File: src/rtl/lfsr_gen.sv
// rtl/lfsr_gen.sv - WIDTH-bit Fibonacci/Galois LFSR with divided auto-step, seed load and period measurement
//
// Ports:
//   clk_50m    in   1      system clock
//   rst        in   1      asynchronous active-high reset
//   seed       in   WIDTH  seed value captured on load
//   load       in   1      synchronous seed load strobe (highest priority)
//   run        in   1      level enable for divider-driven auto stepping
//   step       in   1      single-cycle manual step strobe
//   state      out  WIDTH  current LFSR value
//   advance    out  1      pulse in the cycle after the state changed
//   wrap       out  1      pulse (with advance) when the new state equals the reference seed
//   period     out  WIDTH  step count of the last completed cycle, 0 until the first wrap
//   seed_fixed out  1      last load carried an all-zero seed that was replaced by 1

module lfsr_gen #(
   parameter int               WIDTH    = 8,
   parameter bit               MODE     = 1'b0,
   parameter logic [WIDTH-1:0] FIB_TAPS = 8'hB8,
   parameter logic [WIDTH-1:0] GAL_POLY = 8'h71,
   parameter int               CLK_DIV  = 50_000_000,
   parameter logic [WIDTH-1:0] SEED_RST = {{(WIDTH-1){1'b0}}, 1'b1}
) (
   input  logic             clk_50m,
   input  logic             rst,
   input  logic [WIDTH-1:0] seed,
   input  logic             load,
   input  logic             run,
   input  logic             step,
   output logic [WIDTH-1:0] state,
   output logic             advance,
   output logic             wrap,
   output logic [WIDTH-1:0] period,
   output logic             seed_fixed
);

   localparam int               DIV_W   = (CLK_DIV > 2) ? $clog2(CLK_DIV) : 1;
   localparam logic [DIV_W-1:0] DIV_MAX = DIV_W'(CLK_DIV - 1);
   localparam logic [WIDTH-1:0] ONE     = {{(WIDTH-1){1'b0}}, 1'b1};

   logic [WIDTH-1:0] state_q, state_d;
   logic [WIDTH-1:0] ref_q, ref_d;
   logic [WIDTH-1:0] count_q, count_d;
   logic [WIDTH-1:0] period_q, period_d;
   logic [DIV_W-1:0] div_q, div_d;
   logic             advance_q, advance_d;
   logic             wrap_q, wrap_d;
   logic             seed_fixed_q, seed_fixed_d;

   logic             tick;
   logic             do_step;
   logic             seed_zero;
   logic             fib_fb;
   logic [WIDTH-1:0] fib_next;
   logic [WIDTH-1:0] gal_next;
   logic [WIDTH-1:0] next_state;
   logic [WIDTH-1:0] count_inc;

   always_comb begin
      fib_fb     = ^(state_q & FIB_TAPS);
      fib_next   = {state_q[WIDTH-2:0], fib_fb};
      gal_next   = {state_q[WIDTH-2:0], 1'b0} ^ (state_q[WIDTH-1] ? GAL_POLY : '0);
      next_state = MODE ? gal_next : fib_next;
      seed_zero  = (seed == '0);
      count_inc  = count_q + 1'b1;
      tick       = run && (div_q == DIV_MAX);
      // A tick landing on a manual step or a load is swallowed, never queued.
      do_step    = !load && (step || tick);
   end

   always_comb begin
      state_d      = state_q;
      ref_d        = ref_q;
      count_d      = count_q;
      period_d     = period_q;
      div_d        = div_q;
      advance_d    = 1'b0;
      wrap_d       = 1'b0;
      seed_fixed_d = seed_fixed_q;

      if (load) begin
         div_d = '0;
      end else if (run) begin
         div_d = tick ? '0 : div_q + 1'b1;
      end

      if (load) begin
         // Zero would lock the register, so it is replaced by 1 and flagged.
         state_d      = seed_zero ? ONE : seed;
         ref_d        = seed_zero ? ONE : seed;
         seed_fixed_d = seed_zero;
         count_d      = '0;
      end else if (do_step) begin
         state_d   = next_state;
         advance_d = 1'b1;
         if (next_state == ref_q) begin
            wrap_d   = 1'b1;
            period_d = count_inc;
            count_d  = '0;
         end else begin
            count_d  = count_inc;
         end
      end
   end

   always_ff @(posedge clk_50m or posedge rst) begin
      if (rst) begin
         state_q      <= SEED_RST;
         ref_q        <= SEED_RST;
         count_q      <= '0;
         period_q     <= '0;
         div_q        <= '0;
         advance_q    <= 1'b0;
         wrap_q       <= 1'b0;
         seed_fixed_q <= 1'b0;
      end else begin
         state_q      <= state_d;
         ref_q        <= ref_d;
         count_q      <= count_d;
         period_q     <= period_d;
         div_q        <= div_d;
         advance_q    <= advance_d;
         wrap_q       <= wrap_d;
         seed_fixed_q <= seed_fixed_d;
      end
   end

   assign state      = state_q;
   assign advance    = advance_q;
   assign wrap       = wrap_q;
   assign period     = period_q;
   assign seed_fixed = seed_fixed_q;

endmodule

File: config.mk
export PLATFORM = ihp-sg13g2
export DESIGN_NAME = lfsr_gen
export DESIGN_NICKNAME = d
export VERILOG_FILES = /design/src/rtl/lfsr_gen.sv
export SDC_FILE = /design/constraint.sdc
export NUM_CORES = 1
export LEC_CHECK = 0
export BUFFER_PORTS_ARGS = -buffer_cell sg13g2_buf_2
export CORE_MARGIN = 17
export CORE_UTILIZATION = 55
export DETAILED_ROUTE_END_ITERATION = 6
export GPL_ROUTABILITY_DRIVEN = 1
export GPL_TIMING_DRIVEN = 0
export PLACE_DENSITY = 0.77
export RECOVER_POWER = 25
export SLEW_MARGIN = 20
export SYNTH_ARGS = -nofsm -noshare
export SYNTH_HDL_FRONTEND = slang
export SYNTH_SLANG_ARGS = --single-unit
File: constraint.sdc
create_clock -name clk_50m -period 3.33 [get_ports clk_50m]
set_input_delay 0.333 -clock clk_50m [delete_from_list [all_inputs] [get_ports clk_50m]]
set_output_delay 0.333 -clock clk_50m [all_outputs]
set_load 0.005 [all_outputs]
==> results of run 1 <==
## final timing paths
path                               start         end  slack, ns  depth (start not counted)
worst min-delay path             seed[1]    ref_q[1]       0.21                          2
min in group asynchronous            rst   period[6]       0.35                          3
worst min register to register  div_q[6]    div_q[6]       0.30                          2
max in group asynchronous            rst  count_q[1]       2.43                          5
worst max register to register  div_q[0]   period[6]       1.28                         10
worst max-delay path            div_q[0]   period[6]       1.28                         10
## worst max-delay path, stage by stage, from the launching register on
cell	delay, ns
dfrbpq_1	0.22
nand4_1	0.26
nor4_2	0.14
and4_1	0.18
buf_8	0.08
buf_1	0.20
nor2_2	0.19
nor3_2	0.14
buf_8	0.10
buf_1	0.20
mux2_1	0.22
## state kept, by name, summed over array words and instances (netlist names)
register and count:
div_q 26, count_q 8, period 8, ref_q 8, state 8, advance 1, seed_fixed 1, wrap 1
## synth_stat cells
master     n
nor3_2     3
nor4_2     2
nand2b_1   5
nor2b_2    1
mux2_2     6
inv_1     18
nand2_1   21
nor2b_1    5
mux2_1    24
nand3b_1   3
dfrbpq_1  61
nor3_1     8
nor4_1     8
buf_4      2
and2_1     3
nor2_1    23
nor2_2     2
or4_1      1
buf_2      3
and4_1     2
a22oi_1    7
o21ai_1   19
xnor2_1   16
or2_2      1
or2_1      3
buf_1      7
buf_8      2
nand3_1   14
nand4_1    7
a21oi_1   17
and3_1     2
xor2_1    16
## logic make-up after synthesis
group,after synthesis,share of synthesized area [%]
mux,30,9.68
compound gates,43,7.02
xor+xnor,32,8.10
simple gates,114,18.7
buf+inv,32,4.40
flops,61,52.1
## report_power, final
group          switching [mW]  internal (mW)
combinational          0.0592         0.0621
sequential             0.0183           1.03
clock                   0.209          0.364
total                   0.287           1.45
## metrics by stage
stage	power, mW	utilization [%]	area [um^2]	setup slack [ns]	std cells
2_1_floorplan	1.13	-	5740	1.72	312
3_3_place_gp	1.17	60.1	6010	1.31	342
3_5_place_dp	1.18	61.6	6160	1.18	363
4_1_cts	1.75	65.7	6570	1.27	383
5_1_grt	1.79	65.7	6570	1.13	383
6_report	1.74	65.7	6570	1.28	383
## per-layer routing
layer | vias to the layer above | share of wire [%] | global-route usage (%)
Metal1 | 1270 | - | -
Metal2 | 1086 | 56 | 19.5
Metal3 | 35 | 42 | 11.7
Metal4 | 2 | 1.9 | 0
Metal5 | - | 0.15 | 0
## area by class of cell
type / instances / area, um^2 / area share, %
plain buffers: 14 / 154 / 2.35
clock buffers: 17 / 392 / 5.97
inverters: 18 / 98.0 / 1.49
multi-input cells: 219 / 2490 / 38.0
flip-flops and latches: 61 / 2990 / 45.5
repair buffers: 51 / 425 / 6.46
clock inverters: 3 / 16.3 / 0.249
==> run metrics, run 1 <==
synth top area cells=dfrbpq_1 52%, mux2_1 7.6%, xnor2_1 4.0%, xor2_1 4.0%, o21ai_1 3.0%; final worst-path cycle share=61.7%; Cell Area, Synth=5740 um^2; Max-slew headroom=84.1%; CP Class=reg -> reg; post-CTS setup repair buffer count=0; core area=10000 um^2; WP data arrival=2.26 ns; Final ANT Viol Nets=0; setup TNS=0 ns; drt via density=6.25; achievable clock frequency=487 MHz; Max Slew Vio Count=0; CTS Buf Count=17; Worst Skew=0.00600 ns; initial antenna violation count=0; Resize count post-CTS=0; leading cell type in the layout, fill and taps excluded=dfrbpq_1; die area=18500 um^2; DRT Metal2 WL=5350 um; Starting Density=57.3%; Syn Inst Count=312; die span in x=136 um; RSZ-0062 raised after global routing=false; total grt overflow=0; gr usage total=7.58%; layout overhead on the synthesized area=14.5%; VDD IR max=2.11 mV; status=finished, violations left; Synth top area share=52.1%; PortBufs=30; Worst Hold Class=in -> reg; n_diodes=0; iteration-0 DRC count of the detailed router=128; Clk Latency, worst-skew pair=0.33 ns; Filler cells=488; io pins=32; fin nets=395; Critical Path Source Type=flip-flop; most frequent cells in the layout=61 x dfrbpq_1, 33 x buf_2, 28 x buf_1; total number of yosys warnings=1; worst-case clock buffer depth=2; PD cells=265 nW/um^2; CTS tree=built; placer congestion estimate=0.510; synthesized flop and latch total=61; Die Height=136 um; routed via count=2393; wire per inst=24.9 um; post-DP HPWL=7080 um; Post-Syn Nets=325; vias in the first global route=2555; Detailed Route WL=9550 um; Final Hold Vio Count=0; Critical Path RT=3.54 ns; Clock Pin Slew Worst Setup and Hold Paths=0.03 ns; failing checks=fanout limit; Cell variety after synth=32; Hold WS=0.209 ns; fin crit period=2.05 ns; Metal3 WL=4010 um; area leader, netlist=dfrbpq_1; Clock Tree Root=buf_4; clock sinks=61; 1st-pass router iterations=4; # DRC=0; largest net degree at the start of global routing=17; register area share after synthesis=52.1%; worst slew pin tran=0.398 ns; Metal4 wire length=183 um; first-pass GRT wire length=15700 um; max-fanout violation count=1; P_leak=254 nW; share of layout cells above drive strength 1=18.0%; Final setup viols=0; row cnt=26; TAP cells=0; MaxCap Viol Count=0; CP Capture Type=flip-flop; Post-CTS Hold Buffers=0; Syn Area/Cell=18.4 um^2; H-tree Lvls=4; CP Max Fanout=8
Note: power is estimated with default switching activity, not from simulation.
==> inputs of run 2 (changes only) <==
==> constraint.sdc (replaced) <==
create_clock -name clk_50m -period 1.9 [get_ports clk_50m]
set_input_delay 0.19 -clock clk_50m [delete_from_list [all_inputs] [get_ports clk_50m]]
set_output_delay 0.19 -clock clk_50m [all_outputs]
set_load 0.005 [all_outputs]
==> run metrics, run 2 (same netlist as run 1, synthesis figures left out) <==
status=finished, violations left (unchanged); failing checks=fanout limit (unchanged); CP Max Fanout=8 (unchanged); # DRC=0 (unchanged); 1st-pass router iterations=4 (unchanged); Cells after DPL=363 (unchanged); routed via count=2409 (was 2393); PD cells=460 nW/um^2 (was 265 nW/um^2); most frequent cells in the layout=61 x dfrbpq_1, 36 x buf_2, 30 x buf_1 (was 61 x dfrbpq_1, 33 x buf_2, 28 x buf_1); reg-to-reg startpoint=div_q[19] (was div_q[0]); gr usage total=7.62% (was 7.58%); Final Hold Vio Count=0 (unchanged); die area=18500 um^2 (unchanged); MaxCap Viol Count=0 (unchanged); max-fanout violation count=1 (unchanged); H-tree Lvls=4 (unchanged); leading cell type in the layout, fill and taps excluded=dfrbpq_1 (unchanged); RSZ-0062 raised after global routing=false (unchanged); Starting Density=57.3% (unchanged); TAP cells=0 (unchanged); Util after Layout=66.1% (was 65.7%); share of layout cells above drive strength 1=18.6% (was 18.0%); Clock Tree Root=buf_4 (unchanged); PortBufs=30 (unchanged); CP Capture Type=flip-flop (unchanged); initial antenna violation count=0 (unchanged); pre-CTS WS=-0.135 ns (was 1.18 ns); DP Area=6160 um^2 (unchanged); Final ANT Viol Nets=0 (unchanged); io pins=32 (unchanged); Die Height=136 um (unchanged); worst-case clock buffer depth=2 (unchanged); worst setup path start=div_q[19] (was div_q[0]); largest net degree at the start of global routing=17 (unchanged); Hold Crit Start=seed[1] (unchanged); Critical Path Source Type=flip-flop (unchanged); clock sinks=61 (unchanged); Max-slew headroom=83.9% (was 84.1%); Filler cells=485 (was 488); final instance area=6610 um^2 (was 6570 um^2); Worst Hold Class=in -> reg (unchanged); fin crit period=1.68 ns (was 2.05 ns); final worst-path cycle share=88.3% (was 61.7%); WP data arrival=1.88 ns (was 2.26 ns); total grt overflow=0 (unchanged); Critical Path RT=2.11 ns (was 3.54 ns); Detailed Route WL=9590 um (was 9550 um); Post-CTS Hold Buffers=0 (unchanged); post-DP HPWL=7080 um (unchanged); placer congestion estimate=0.510 (unchanged); layout overhead on the synthesized area=15.2% (was 14.5%); drt via density=6.21 (was 6.25); Worst Skew=0.00362 ns (was 0.00600 ns); vias in the first global route=2567 (was 2555); Final setup viols=0 (unchanged); core area=10000 um^2 (unchanged); setup TNS=0 ns (unchanged); die span in x=136 um (unchanged); first-pass GRT wire length=15700 um (about the same); Largest register FFs=26 (unchanged); fin nets=400 (was 395); n_diodes=0 (unchanged); worst slew pin tran=0.403 ns (was 0.398 ns); P_leak=252 nW (was 254 nW); Max Slew Vio Count=0 (unchanged); Final WS setup=0.222 ns (was 1.28 ns); Clk Latency, worst-skew pair=0.33 ns (about the same); Most flops, register=div_q (unchanged); CTS Buf Count=17 (unchanged); Clock Pin Slew Worst Setup and Hold Paths=0.03 ns (about the same); CP Class=reg -> reg (unchanged); VDD IR max=3.76 mV (was 2.11 mV); iteration-0 DRC count of the detailed router=110 (was 128); row cnt=26 (unchanged); fin cells=388 (was 383); wire per inst=24.7 um (was 24.9 um); achievable clock frequency=596 MHz (was 487 MHz); CTS tree=built (unchanged)
run 2: layer usage:
layer   wire, um  global-route usage [%]  up-vias
Metal5        15                       0        -
Metal4       290                       0        3
Metal3      3990                    11.7       44
Metal2      5290                    19.7     1084
Metal1         -                       -     1278
run 2: what timing repair did:
item	CTS	global route
pin swaps	2	2
gates resized for setup	1	1
setup buffers	2	3
setup endpoints to repair	8	8
run 2: metrics by stage:
stage / total power, mW / hold WS, ns
global route: 3.14 / 0.0379
global placement: 2.05 / 0.284
floorplan: 1.98 / 0.270
CTS: 3.06 / 0.0535
finish: 3.04 / 0.0678
detailed placement: 2.06 / 0.290
run 2: final timing paths:
path                            depth (start not counted)  slack, ns          to
worst max register to register                         10       0.22   period[6]
max in group asynchronous                               5       1.15  count_q[1]
worst max-delay path                                   10       0.22   period[6]
min in group asynchronous                               3       0.21   period[6]
worst min register to register                          2       0.30    div_q[6]
worst min-delay path                                    2       0.07    ref_q[1]
run 2: critical path, stage by stage (launching register included):
cell	delay, ns
dfrbpq_1	0.24
nand3_1	0.16
nor4_2	0.16
and4_1	0.18
buf_8	0.08
buf_2	0.13
nor2_2	0.07
nor3_2	0.11
buf_8	0.10
buf_2	0.14
mux2_1	0.19
run 2: layout make-up:
type                    instances  area [um^2]  area share (%)
flip-flops and latches         61         2990            45.2
clock buffers                  17          392            5.93
inverters                      18         98.0            1.48
plain buffers                  14          154            2.33
clock inverters                 3         16.3           0.247
multi-input cells             219         2490            37.7
repair buffers                 56          466            7.05
run 2: where the power goes:
group | switching (mW) | internal, mW
Clock | 0.361 | 0.637
Combinational | 0.104 | 0.109
Sequential | 0.0318 | 1.80
Total | 0.497 | 2.55
==> inputs of run 3 (changes only) <==
--- a/config.mk
+++ b/config.mk
@@ -5,7 +5,7 @@
 export SDC_FILE = /design/constraint.sdc
 export NUM_CORES = 1
 export LEC_CHECK = 0
-export BUFFER_PORTS_ARGS = -buffer_cell sg13g2_buf_2
+export BUFFER_PORTS_ARGS = -buffer_cell sg13g2_buf_4
 export CORE_MARGIN = 17
 export CORE_UTILIZATION = 55
 export DETAILED_ROUTE_END_ITERATION = 6
==> run metrics, run 3 (same netlist as run 1, synthesis figures left out) <==
TAP cells=0 (unchanged); share of layout cells above drive strength 1=18.1% (was 18.6%); PortBufs=30 (unchanged); worst slew pin tran=0.371 ns (was 0.403 ns); Filler cells=480 (was 485); routed via count=2456 (was 2409); row cnt=26 (unchanged); vias in the first global route=2497 (was 2567); Worst Hold Class=in -> reg (unchanged); post-DP HPWL=7230 um (was 7080 um); WP data arrival=1.95 ns (was 1.88 ns); achievable clock frequency=575 MHz (was 596 MHz); Critical Path Source Type=flip-flop (unchanged); n_diodes=0 (unchanged); fin crit period=1.74 ns (was 1.68 ns); leading cell type in the layout, fill and taps excluded=dfrbpq_1 (unchanged); P_leak=244 nW (was 252 nW); most frequent cells in the layout=61 x dfrbpq_1, 32 x buf_4, 29 x buf_1 (was 61 x dfrbpq_1, 36 x buf_2, 30 x buf_1); largest net degree at the start of global routing=17 (unchanged); CP Class=reg -> reg (unchanged); Util after Layout=67.6% (was 66.1%); core area=10000 um^2 (unchanged); MaxCap Viol Count=0 (unchanged); Starting Density=57.3% (unchanged); worst-case clock buffer depth=2 (unchanged); Worst path slowest cell=dfrbpq_1 (unchanged); CTS tree=built (unchanged); initial antenna violation count=0 (unchanged); Detailed Route WL=9770 um (was 9590 um); die area=18500 um^2 (unchanged); Final Hold Vio Count=0 (unchanged); setup TNS=0 ns (unchanged); PD cells=453 nW/um^2 (was 460 nW/um^2); Final WS setup=0.160 ns (was 0.222 ns); Clock Tree Root=buf_4 (unchanged); # DRC=0 (unchanged); Die Height=136 um (unchanged); Worst Skew=0.00353 ns (was 0.00362 ns); FF+latch area=2990 um^2 (unchanged); drt via density=6.36 (was 6.21); Crit path largest cell delay=0.23 ns (was 0.24 ns); Clk Latency, worst-skew pair=0.33 ns (about the same); crit-path cells=nand3_1 -> nor4_1 -> and4_1 -> buf_8 -> buf_2 -> nor2_2 -> nor3_2 -> buf_8 -> buf_2 -> mux2_1 (was nand3_1 -> nor4_2 -> and4_1 -> buf_8 -> buf_2 -> nor2_2 -> nor3_2 -> buf_8 -> buf_2 -> mux2_1); Final ANT Viol Nets=0 (unchanged); placer congestion estimate=0.510 (about the same); RSZ-0062 raised after global routing=false (unchanged); total grt overflow=0 (unchanged); layout overhead on the synthesized area=17.8% (was 15.2%); CP Max Fanout=8 (unchanged); failing checks=fanout limit (unchanged); H-tree Lvls=4 (unchanged); wire per inst=25.3 um (was 24.7 um); Max-slew headroom=85.2% (was 83.9%); Multi-input gate area=2490 um^2 (unchanged); total chip power=3.06 mW (was 3.04 mW); iteration-0 DRC count of the detailed router=134 (was 110); io pins=32 (unchanged); Most flops, register=div_q (unchanged); final worst-path cycle share=91.6% (was 88.3%); VDD IR max=6.33 mV (was 3.76 mV); pre-CTS WS=-0.153 ns (was -0.135 ns); CP Capture Type=flip-flop (unchanged); clock sinks=61 (unchanged); Clock Pin Slew Worst Setup and Hold Paths=0.03 ns (about the same); 1st-pass router iterations=4 (unchanged); final instance area=6760 um^2 (was 6610 um^2); Max Slew Vio Count=0 (unchanged); Final setup viols=0 (unchanged); gr usage total=7.73% (was 7.62%); Largest register FFs=26 (unchanged); first-pass GRT wire length=15500 um (was 15700 um); CTS Buf Count=17 (unchanged); die span in x=136 um (unchanged); fin nets=398 (was 400); Post-CTS Hold Buffers=0 (unchanged); DP Area=6320 um^2 (was 6160 um^2); status=finished, violations left (unchanged); Critical Path RT=2.11 ns (about the same); Hold WS=0.0546 ns (was 0.0678 ns); max-fanout violation count=1 (unchanged); Cells after DPL=362 (was 363); fin cells=386 (was 388)
==> run 3: cell count changes in the layout (fill, tap and decap cells not counted), sizes merged <==
| cell | before | now |
|---|---|---|
| buf | 87 | 84 |
| dlygate4sd2 | 0 | 1 |
==> run 3: area by class of cell <==
cell class	count	area share (%)
plain buffers	14	2.28
clock buffers	17	5.80
clock inverters	3	0.242
inverters	18	1.45
multi-input cells	219	36.9
flip-flops and latches	61	44.2
repair buffers	54	9.08
==> run 3: worst paths after layout <==
kind                           start         to  slack, ns  cells past startpoint
hold reg to reg             div_q[6]   div_q[6]       0.29                      2
min in group asynchronous        rst  div_q[25]       0.39                      3
setup / recovery           div_q[14]  period[3]       0.16                     10
max in group asynchronous        rst   ref_q[2]       0.89                      5
setup reg to reg           div_q[14]  period[3]       0.16                     10
hold / removal               seed[2]   state[2]       0.05                      2
==> run 3: repair_timing <==
item | in CTS | in global routing
setup endpoints to repair | 8 | 4
pin swaps | 4 | 0
hold endpoints to repair | 0 | 0
setup buffers | 4 | 0
gates resized for setup | 1 | 1
==> run 3: critical path, delay by kind of cell, from the launching register on <==
| kind | cells | cell delay [ns] |
|---|---|---|
| buf+inv | 4 | 0.45 |
| flops | 1 | 0.23 |
| mux | 1 | 0.19 |
| simple gates | 5 | 0.75 |
==> run 3: per-layer routing <==
layer | wire length, um | vias to the layer above | part of all wire [%] | GRT usage [%]
Metal1 | - | 1281 | - | -
Metal2 | 5490 | 1122 | 56 | 20.8
Metal3 | 3970 | 50 | 41 | 11.3
Metal4 | 300 | 3 | 3.1 | 0
Metal5 | 16 | - | 0.16 | 0
==> run 3: report_power, final <==
group | switching [mW] | internal, mW
clock network | 0.361 | 0.638
registers | 0.0326 | 1.80
logic | 0.105 | 0.126
total | 0.499 | 2.56
